[config.mk]
export PLATFORM = ihp-sg13g2
export DESIGN_NAME = if_fetch_unit
export DESIGN_NICKNAME = d
export VERILOG_FILES = /design/src/rtl/if_fetch_unit.sv
export SDC_FILE = /design/constraint.sdc
export NUM_CORES = 1
export LEC_CHECK = 0
export ABC_AREA = 1
export BUFFER_PORTS_ARGS = -buffer_cell sg13g2_buf_1
export CORE_MARGIN = 20
export CORE_UTILIZATION = 30
export CTS_CLUSTER_DIAMETER = 50
export DETAILED_ROUTE_END_ITERATION = 16
export GPL_TIMING_DRIVEN = 0
export PLACE_DENSITY = 0.61
export SYNTH_ARGS = -nofsm -noshare
export SYNTH_HDL_FRONTEND = slang
export SYNTH_SLANG_ARGS = --single-unit
[constraint.sdc]
create_clock -name clk -period 1.16 [get_ports clk]
set_input_delay 0.232 -clock clk [delete_from_list [all_inputs] [get_ports clk]]
set_output_delay 0.232 -clock clk [all_outputs]
set_load 0.05 [all_outputs]
[src/rtl/if_fetch_unit.sv]
// Instruction fetch stage: single-outstanding imem requester feeding the IF/ID register.
// Responses that cannot enter IF/ID park in a hold buffer; redirected requests are drained.
module if_fetch_unit (
  input  logic        clk,
  input  logic        reset,
  input  logic        branch_taken,
  input  logic [9:0]  branch_address,
  input  logic        jump,
  input  logic [9:0]  jump_address,
  input  logic        Data_Hazard,
  input  logic        IF_Flush,
  output logic        imem_req,
  output logic [9:0]  imem_addr,
  input  logic        imem_ready,
  input  logic [31:0] imem_rdata,
  output logic [9:0]  if_id_pc_plus4,
  output logic [31:0] if_id_instr,
  output logic        if_id_valid
);

  localparam int unsigned AW = 10;
  localparam int unsigned DW = 32;

  typedef enum logic [1:0] {
    S_FETCH = 2'd0,
    S_HOLD  = 2'd1,
    S_DRAIN = 2'd2
  } state_t;

  typedef struct packed {
    logic [AW-1:0] pc_plus4;
    logic [DW-1:0] instr;
    logic          valid;
  } ifid_t;

  localparam ifid_t BUBBLE = '{pc_plus4: '0, instr: '0, valid: 1'b0};

  state_t        r_state;
  logic [AW-1:0] r_pc;
  logic [AW-1:0] r_drain;
  ifid_t         r_hold;
  ifid_t         r_ifid;
  logic          r_active;

  state_t        w_state;
  logic [AW-1:0] w_pc;
  logic [AW-1:0] w_drain;
  ifid_t         w_hold;
  ifid_t         w_ifid;

  logic          w_redirect;
  logic [AW-1:0] w_target;
  logic [AW-1:0] w_pc_plus4;
  logic          w_req;
  logic          w_ready;
  logic          w_advance;

  // Request decode; r_active keeps imem_req low until the cycle after reset releases.
  always_comb begin
    w_req     = r_active && (r_state != S_HOLD);
    imem_req  = w_req;
    imem_addr = (r_state == S_DRAIN) ? r_drain : r_pc;
  end

  assign w_redirect = jump | branch_taken;
  assign w_target   = jump ? {jump_address[AW-1:2], 2'b00} : {branch_address[AW-1:2], 2'b00};
  assign w_pc_plus4 = r_pc + AW'(4);
  assign w_ready    = imem_ready & w_req;
  assign w_advance  = Data_Hazard & ~IF_Flush;

  // Next-state, pc, hold buffer and IF/ID selection.
  always_comb begin
    w_state = r_state;
    w_pc    = r_pc;
    w_drain = r_drain;
    w_hold  = r_hold;
    w_ifid  = Data_Hazard ? BUBBLE : r_ifid;

    case (r_state)
      S_FETCH: begin
        if (w_redirect) begin
          w_pc = w_target;
          if (w_req && !w_ready) begin
            w_drain = r_pc;
            w_state = S_DRAIN;
          end
        end else if (w_ready) begin
          w_pc = w_pc_plus4;
          if (w_advance) begin
            w_ifid = '{pc_plus4: w_pc_plus4, instr: imem_rdata, valid: 1'b1};
          end else begin
            w_hold  = '{pc_plus4: w_pc_plus4, instr: imem_rdata, valid: 1'b1};
            w_state = S_HOLD;
          end
        end
      end
      S_HOLD: begin
        if (w_redirect) begin
          w_pc    = w_target;
          w_hold  = BUBBLE;
          w_state = S_FETCH;
        end else if (w_advance) begin
          w_ifid  = r_hold;
          w_hold  = BUBBLE;
          w_state = S_FETCH;
        end
      end
      S_DRAIN: begin
        if (w_redirect) begin
          w_pc = w_target;
        end
        if (w_ready) begin
          w_state = S_FETCH;
        end
      end
      default: begin
        w_state = S_FETCH;
      end
    endcase

    // Redirect and flush always squash IF/ID, whatever the stall state.
    if (w_redirect || IF_Flush) begin
      w_ifid = BUBBLE;
    end
  end

  always_ff @(posedge clk) begin
    if (!reset) begin
      r_state  <= S_FETCH;
      r_pc     <= '0;
      r_drain  <= '0;
      r_hold   <= BUBBLE;
      r_ifid   <= BUBBLE;
      r_active <= 1'b0;
    end else begin
      r_state  <= w_state;
      r_pc     <= w_pc;
      r_drain  <= w_drain;
      r_hold   <= w_hold;
      r_ifid   <= w_ifid;
      r_active <= 1'b1;
    end
  end

  assign if_id_pc_plus4 = r_ifid.pc_plus4;
  assign if_id_instr    = r_ifid.instr;
  assign if_id_valid    = r_ifid.valid;

endmodule

==> flow_summary_export.csv, run 1 <==
group,metric,value,unit
worst_setup_path,endpoint_kind,"flop",
placed_design,place_area,11000,µm²
floorplanning,start_util,31.0,%
final_layout,n_antenna_cell,0,
worst_setup_path,reg2reg_depth,14,
min_path,hp-class,"in -> reg",
worst_setup_path,required,1340,ps
power_and_ir_drop,vdd_drop_max,49.0,mV
detailed_routing,wl_metal3,9950,µm
logic_synthesis,yosysTopAreaCell,"dfrbpq_1",
detailed_routing,detail-route-antenna-nets,0,
detailed_routing,drtPass1Iterations,4,
clock_network,htree_levels,4,
worst_setup_path,criticalPathCategory,"reg -> reg",
sta,setup_viol,86,
logic_synthesis,synthTopCellsByArea,"dfrbpq_1 55%, nand2_1 8.3%, a21oi_1 6.9%",
floorplanning,die_area,46400,µm²
logic_synthesis,synth_seq_cells,103,
flow_run,cap_violations,0,
placed_design,placed_cells,789,
worst_setup_path,cp_max_fo,8,
clock_network,cts_hold_buf,0,
power_and_ir_drop,leakagePower,1.10,µW
power_and_ir_drop,pwr_density_cell,694,nW/µm²
logic_synthesis,avgSynthCellArea,16.9,µm²
clock_network,clock_sinks,103,
final_layout,instances_no_fill,866,
floorplanning,die_x,215,µm
clock_network,clk_pin_slew_worst_paths,30,ps
clock_network,numCtsBuffers,17,
sta,grt_setup_unrepaired,"true",
min_path,min_path_cells,1,
global_route,antenna_found_initial,0,
logic_synthesis,synth_cells,545,
worst_setup_path,cp_top_family,"buffers and inverters",
sta,fanout_violations,1,
floorplanning,io_pins,113,
logic_synthesis,ys_warn_count,1,
global_route,overflow,0,
sta,finalHoldViolations,0,
power_and_ir_drop,swShare,18.2,%
logic_synthesis,netlist.area_leader.share,54.7,%
power_and_ir_drop,pwr-share-clk,35.2,%
clock_network,clk_path_buf_depth,2,
worst_setup_path,cp.arrival,1490,ps
worst_setup_path,crit_chain,"buf_1 -> buf_8 -> nor2_2 -> nand2_2 -> inv_2 -> nor3_2 -> nand2_2 -> buf_8 -> nor2_2 -> buf_8 -> buf_16 -> buf_16 -> nand2_2 -> a21oi_2",
worst_setup_path,worst-path-stages,14,
sta,tns,-8390,ps
detailed_routing,vias,4444,
sta,period_needed,1320,ps
sta,finalWorstSetupSlack,-157,ps
detailed_routing,drc,0,
logic_synthesis,yosysMostFrequentCell,"nand2_1",
global_route,grt_max_degree,17,
worst_setup_path,cp-start-kind,"flop",
final_layout,final_area,13300,µm²
logic_synthesis,synth_cell_types,28,
final_layout,multi_input_comb_area,3820,µm²
final_layout,nFillCells,1828,
floorplanning,row_count,45,
sta,finalCritPeriodShare,114,%
worst_setup_path,crit_path_top_delay_cell,"dfrbpq_2",
status,status,"finished, violations left",
logic_synthesis,ys.flop_type,"dfrbpq_1",
final_layout,layout-drive-gt1-share,27.5,%
detailed_routing,wl,22500,µm
final_layout,nets,912,
final_layout,syn_to_final_growth,44.2,%
sta,fin_worst_skew,4.14,ps
worst_setup_path,r2r-start,"r_state[1]",
detailed_routing,via_per_inst,5.13,
sta,relSlewSlack,88.2,%
worst_setup_path,crit_start,"r_state[1]",
logic_synthesis,seq_area_frac_synth,54.7,%
final_layout,register_area,5050,µm²
global_route,grtUsageTotal,6.55,%
global_route,grt_pass1_wl,33300,µm
clock_network,clock_latency,300,ps
power_and_ir_drop,totalPowerFinal,9240,µW
worst_setup_path,max_stage_delay,210,ps
sta,drv_slew,0,
detailed_routing,drtIter0Drc,198,
sta,tightest_slew,296,ps
clock_network,root_buffer,"buf_8",
floorplanning,taps,0,
placed_design,gp_congestion,0.524,
sta,fmax,0.759,GHz
logic_synthesis,syn_area,9220,µm²
power_and_ir_drop,intPower,7550,µW
global_route,first_global_vias,4679,
placed_design,numPortBuffers,106,
power_and_ir_drop,p_comb_share,10.4,%
power_and_ir_drop,p_switching,1680,µW
worst_setup_path,cp_num_buf_inv,7,
placed_design,dpl.hpwl,17200,µm
detailed_routing,drt-metal2-wl,12100,µm
detailed_routing,wl_metal4,398,µm
power_and_ir_drop,power_frac_seq,54.4,%
clock_network,cts_tree,"built",
floorplanning,dieHeight,215,µm
logic_synthesis,synth_common_cells,"106 x nand2_1, 103 x dfrbpq_1, 70 x a21oi_1",
floorplanning,core-area,29700,µm²
min_path,min_from,"reset",
status,violations,"max-fanout violations, negative setup slack",
detailed_routing,wl_per_cell,25.9,µm
## sequential cells by signal, indices dropped and copies added, names as in the netlist
name / flops
r_hold: 41
if_id_instr: 32
if_id_pc_plus4: 10
r_drain: 8
r_pc: 8
r_state: 2
if_id_valid: 1
r_active: 1
## cells in the final DEF (no fill, tap or decap), drive strengths merged
| cell | synthesis | routed |
|---|---|---|
| nor2b | 4 | 4 |
| tiehi | 1 | 103 |
| a22oi | 40 | 40 |
| nor3 | 6 | 6 |
| a221oi | 3 | 3 |
| xnor2 | 2 | 2 |
| nand4 | 2 | 2 |
| buf | 41 | 250 |
| mux2 | 4 | 4 |
| nand3b | 1 | 1 |
| nand3 | 4 | 4 |
| tielo | 1 | 2 |
| nand2 | 148 | 148 |
| a21oi | 109 | 109 |
| xor2 | 1 | 1 |
| nor2 | 20 | 20 |
| inv | 29 | 38 |
| dfrbpq | 103 | 103 |
| o21ai | 26 | 26 |
## per-layer routing
metal   vias to the layer above  track usage (%)  part of all wire [%]
Metal5                        -                0                     0
Metal4                        0           0.0770                   1.8
Metal3                       57             10.7                    44
Metal2                     1930             16.0                    54
Metal1                     2457                -                     -
## metrics by stage
stage	hold WS (ps)	util [%]	setup slack (ps)
after floorplan	264	-	-4.34
after global placement	260	36.2	-367
after detailed placement	264	37.0	-644
after CTS	12.8	43.5	-160
after global routing	0.00239	44.8	-231
final	26.4	44.8	-157
## path summary, 6_finish.rpt
| path | to | slack, ps |
|---|---|---|
| worst min register to register | if_id_pc_plus4[1] | 270 |
| worst max register to register | r_hold[42] | -160 |
| worst min-delay path | r_active | 30 |
| worst max-delay path | r_hold[42] | -160 |
## timing repair
item                       in CTS  in global routing
hold endpoints to repair        0                  0
setup buffers                  40                 11
pin swaps                      22                 14
setup endpoints to repair     105                105
resized for setup             119                 57
## logic make-up after synthesis
family                    synth area share [%]
muxes                                    0.787
and+or+nand+nor                           17.0
DFF                                       54.7
AOI/OAI and AO/OA                         20.8
other                                    0.157
xor gates and xnor gates                 0.472
buffers and inverters                     6.12
## power by group through the flow
stage	Combinational [µW]	Sequential (µW)	Clock [µW]
3_5_place_dp	687	5060	0
6_report	961	5020	3250
4_1_cts	903	5020	3320
5_1_grt	1040	5020	3470
2_1_floorplan	461	5050	0
3_3_place_gp	651	5060	0
## final cells by class
class,count,area share [%]
flip-flops and latches,103,38.0
multi-input cells,370,28.7
repair buffers,188,15.6
clock buffers,23,5.96
tie cells,105,5.73
plain buffers,39,4.27
inverters,29,1.35
clock inverters,9,0.368
Note: power is estimated with default switching activity, not from simulation.
==> inputs of run 2 (changes only) <==
--- a/config.mk
+++ b/config.mk
@@ -8,11 +8,12 @@
 export ABC_AREA = 1
 export BUFFER_PORTS_ARGS = -buffer_cell sg13g2_buf_1
 export CORE_MARGIN = 20
-export CORE_UTILIZATION = 30
+export CORE_UTILIZATION = 50
 export CTS_CLUSTER_DIAMETER = 50
 export DETAILED_ROUTE_END_ITERATION = 16
 export GPL_TIMING_DRIVEN = 0
-export PLACE_DENSITY = 0.61
+export PLACE_DENSITY = 0.88
+export SLEW_MARGIN = 0
 export SYNTH_ARGS = -nofsm -noshare
 export SYNTH_HDL_FRONTEND = slang
 export SYNTH_SLANG_ARGS = --single-unit
==> run 2 against run 1 <==
The flow still finishes with violations (max-fanout violations, negative setup slack). Clock skew grew 5.0 ps. Setup slack lost 130 ps. Clock power shrank 37%. Global-route usage grew 3.6 points. Clock-buffer cell count is the same. Combinational power grew 8%. Sequential power is essentially flat. First-iteration DRC count grew 120%. Total power shrank 12%. Via count grew 19%. Largest cell class unchanged. Largest power group unchanged. Highest routed layer is now Metal5.
==> flow_summary_export.csv, run 2 (synthesized netlist as in run 1, its figures left out) <==
group,metric,value,unit
sta,tns,-17530,ps
worst_setup_path,endpoint_kind,"flop",
worst_setup_path,cp.arrival,1650,ps
final_layout,multi_input_comb_area,4050,µm²
clock_network,clock_latency,340,ps
placed_design,numPortBuffers,106,
final_layout,largest_reg_flops,41,
final_layout,layout-drive-gt1-share,33.1,%
sta,fin_worst_skew,9.15,ps
detailed_routing,detail-route-antenna-nets,0,
power_and_ir_drop,leakagePower,0.405,µW
detailed_routing,wl_metal4,2280,µm
global_route,grt_pass1_wl,35300,µm
clock_network,numCtsBuffers,17,
clock_network,clk_pin_slew_worst_paths,40,ps
floorplanning,dieHeight,176,µm
sta,period_needed,1440,ps
floorplanning,die_area,30900,µm²
detailed_routing,drt-metal2-wl,13400,µm
sta,fanout_violations,1,
status,status,"finished, violations left",
sta,fmax,0.693,GHz
sta,drv_slew,0,
final_layout,layout_commonest_cell,"buf_1",
clock_network,clock_sinks,103,
final_layout,syn_to_final_growth,45.1,%
detailed_routing,drtIter0Drc,435,
final_layout,register_area,5050,µm²
clock_network,clk_path_buf_depth,2,
final_layout,largest-register,"r_hold",
power_and_ir_drop,vdd_drop_max,11.1,mV
status,violations,"max-fanout violations, negative setup slack",
floorplanning,core-area,17900,µm²
floorplanning,taps,0,
flow_run,cap_violations,0,
global_route,overflow,0,
min_path,min_path_cells,3,
detailed_routing,vias,5286,
floorplanning,die_x,176,µm
placed_design,gp_congestion,0.558,
final_layout,nFillCells,695,
detailed_routing,wl_per_cell,29.9,µm
floorplanning,start_util,51.5,%
global_route,first_global_vias,5036,
power_and_ir_drop,totalPowerFinal,8110,µW
min_path,hp-class,"in -> reg",
clock_network,root_buffer,"buf_4",
worst_setup_path,criticalPathCategory,"reg -> reg",
detailed_routing,drtPass1Iterations,5,
worst_setup_path,cp-start-kind,"flop",
floorplanning,row_count,35,
sta,finalHoldViolations,0,
worst_setup_path,required,1360,ps
sta,finalWorstSetupSlack,-284,ps
detailed_routing,drc,0,
final_layout,n_antenna_cell,0,
floorplanning,io_pins,113,
final_layout,final_cell_mix,"167 x buf_1, 103 x tiehi, 101 x dfrbpq_1, 88 x nand2_2, 83 x a21oi_2",
global_route,grtUsageTotal,10.1,%
sta,grt_setup_unrepaired,"true",
power_and_ir_drop,pwr_density_cell,606,nW/µm²
final_layout,final_core_util,74.7,%
sta,finalCritPeriodShare,124,%
detailed_routing,wl_metal3,10400,µm
global_route,antenna_found_initial,0,
sta,relSlewSlack,87.3,%
sta,tightest_slew,319,ps
global_route,grt_max_degree,17,
clock_network,htree_levels,4,
sta,setup_viol,102,
final_layout,nets,922,
clock_network,cts_tree,"built",
detailed_routing,via_per_inst,6.03,
placed_design,dpl.hpwl,16700,µm
detailed_routing,wl,26200,µm
worst_setup_path,reg2reg_depth,13,
worst_setup_path,cp_max_fo,8,
==> run 2: per-layer routing <==
layer,share of wire (%),track usage (%)
Metal2,51,26.7
Metal3,40,14.8
Metal4,8.7,0.352
Metal5,0.034,0
==> run 2: where the power goes <==
part / internal, µW / switching (µW) / total [µW]
Clock: 1120 / 935 / 2060
Combinational: 445 / 591 / 1040
Sequential: 4960 / 58.2 / 5010
==> run 2: stage by stage <==
step | hold WS [ps] | worst slack (ps) | cells | cell area (µm²)
global route | 48.0 | -392 | 876 | 13400
finish | 82.3 | -284 | 876 | 13400
global placement | 262 | -271 | 754 | 10800
CTS | 55.8 | -190 | 854 | 12700
floorplan | 264 | -4.34 | 648 | 9980
detailed placement | 266 | -552 | 789 | 11000
==> run 2: path summary, 6_finish.rpt <==
check	from	to	slack, ps
hold / removal	imem_rdata[26]	r_hold[27]	80
setup / recovery	r_state[1]	r_hold[3]	-280
hold reg to reg	if_id_pc_plus4[0]	if_id_pc_plus4[0]	280
setup reg to reg	r_state[1]	r_hold[3]	-280
==> run 2: timing repair <==
item / in CTS / in global routing
gates resized for setup: 144 / 104
setup endpoints to repair: 104 / 104
hold buffers: 1 / 0
setup buffers: 36 / 27
cloned: 0 / 0
hold endpoints to repair: 1 / 0
pin swaps: 13 / 28
==> run 2: worst max-delay path, stage by stage, from the launching register on <==
cell	delay [ps]
dfrbpq_2	220
inv_4	40
buf_1	60
nand2_1	40
nand3_1	120
o21ai_1	150
nand2_2	100
buf_8	100
nor2_2	70
buf_8	120
buf_16	80
buf_16	70
nand2_2	50
a21oi_2	70
==> run 2: area by class of cell <==
cell class | count | area share (%)
multi-input combinational | 370 | 30.3
clock buffer | 23 | 3.25
buffer | 37 | 4.22
clock inverter | 9 | 0.366
timing repair buffer | 200 | 17.1
tie | 105 | 5.69
sequential | 103 | 37.7
inverter | 29 | 1.40
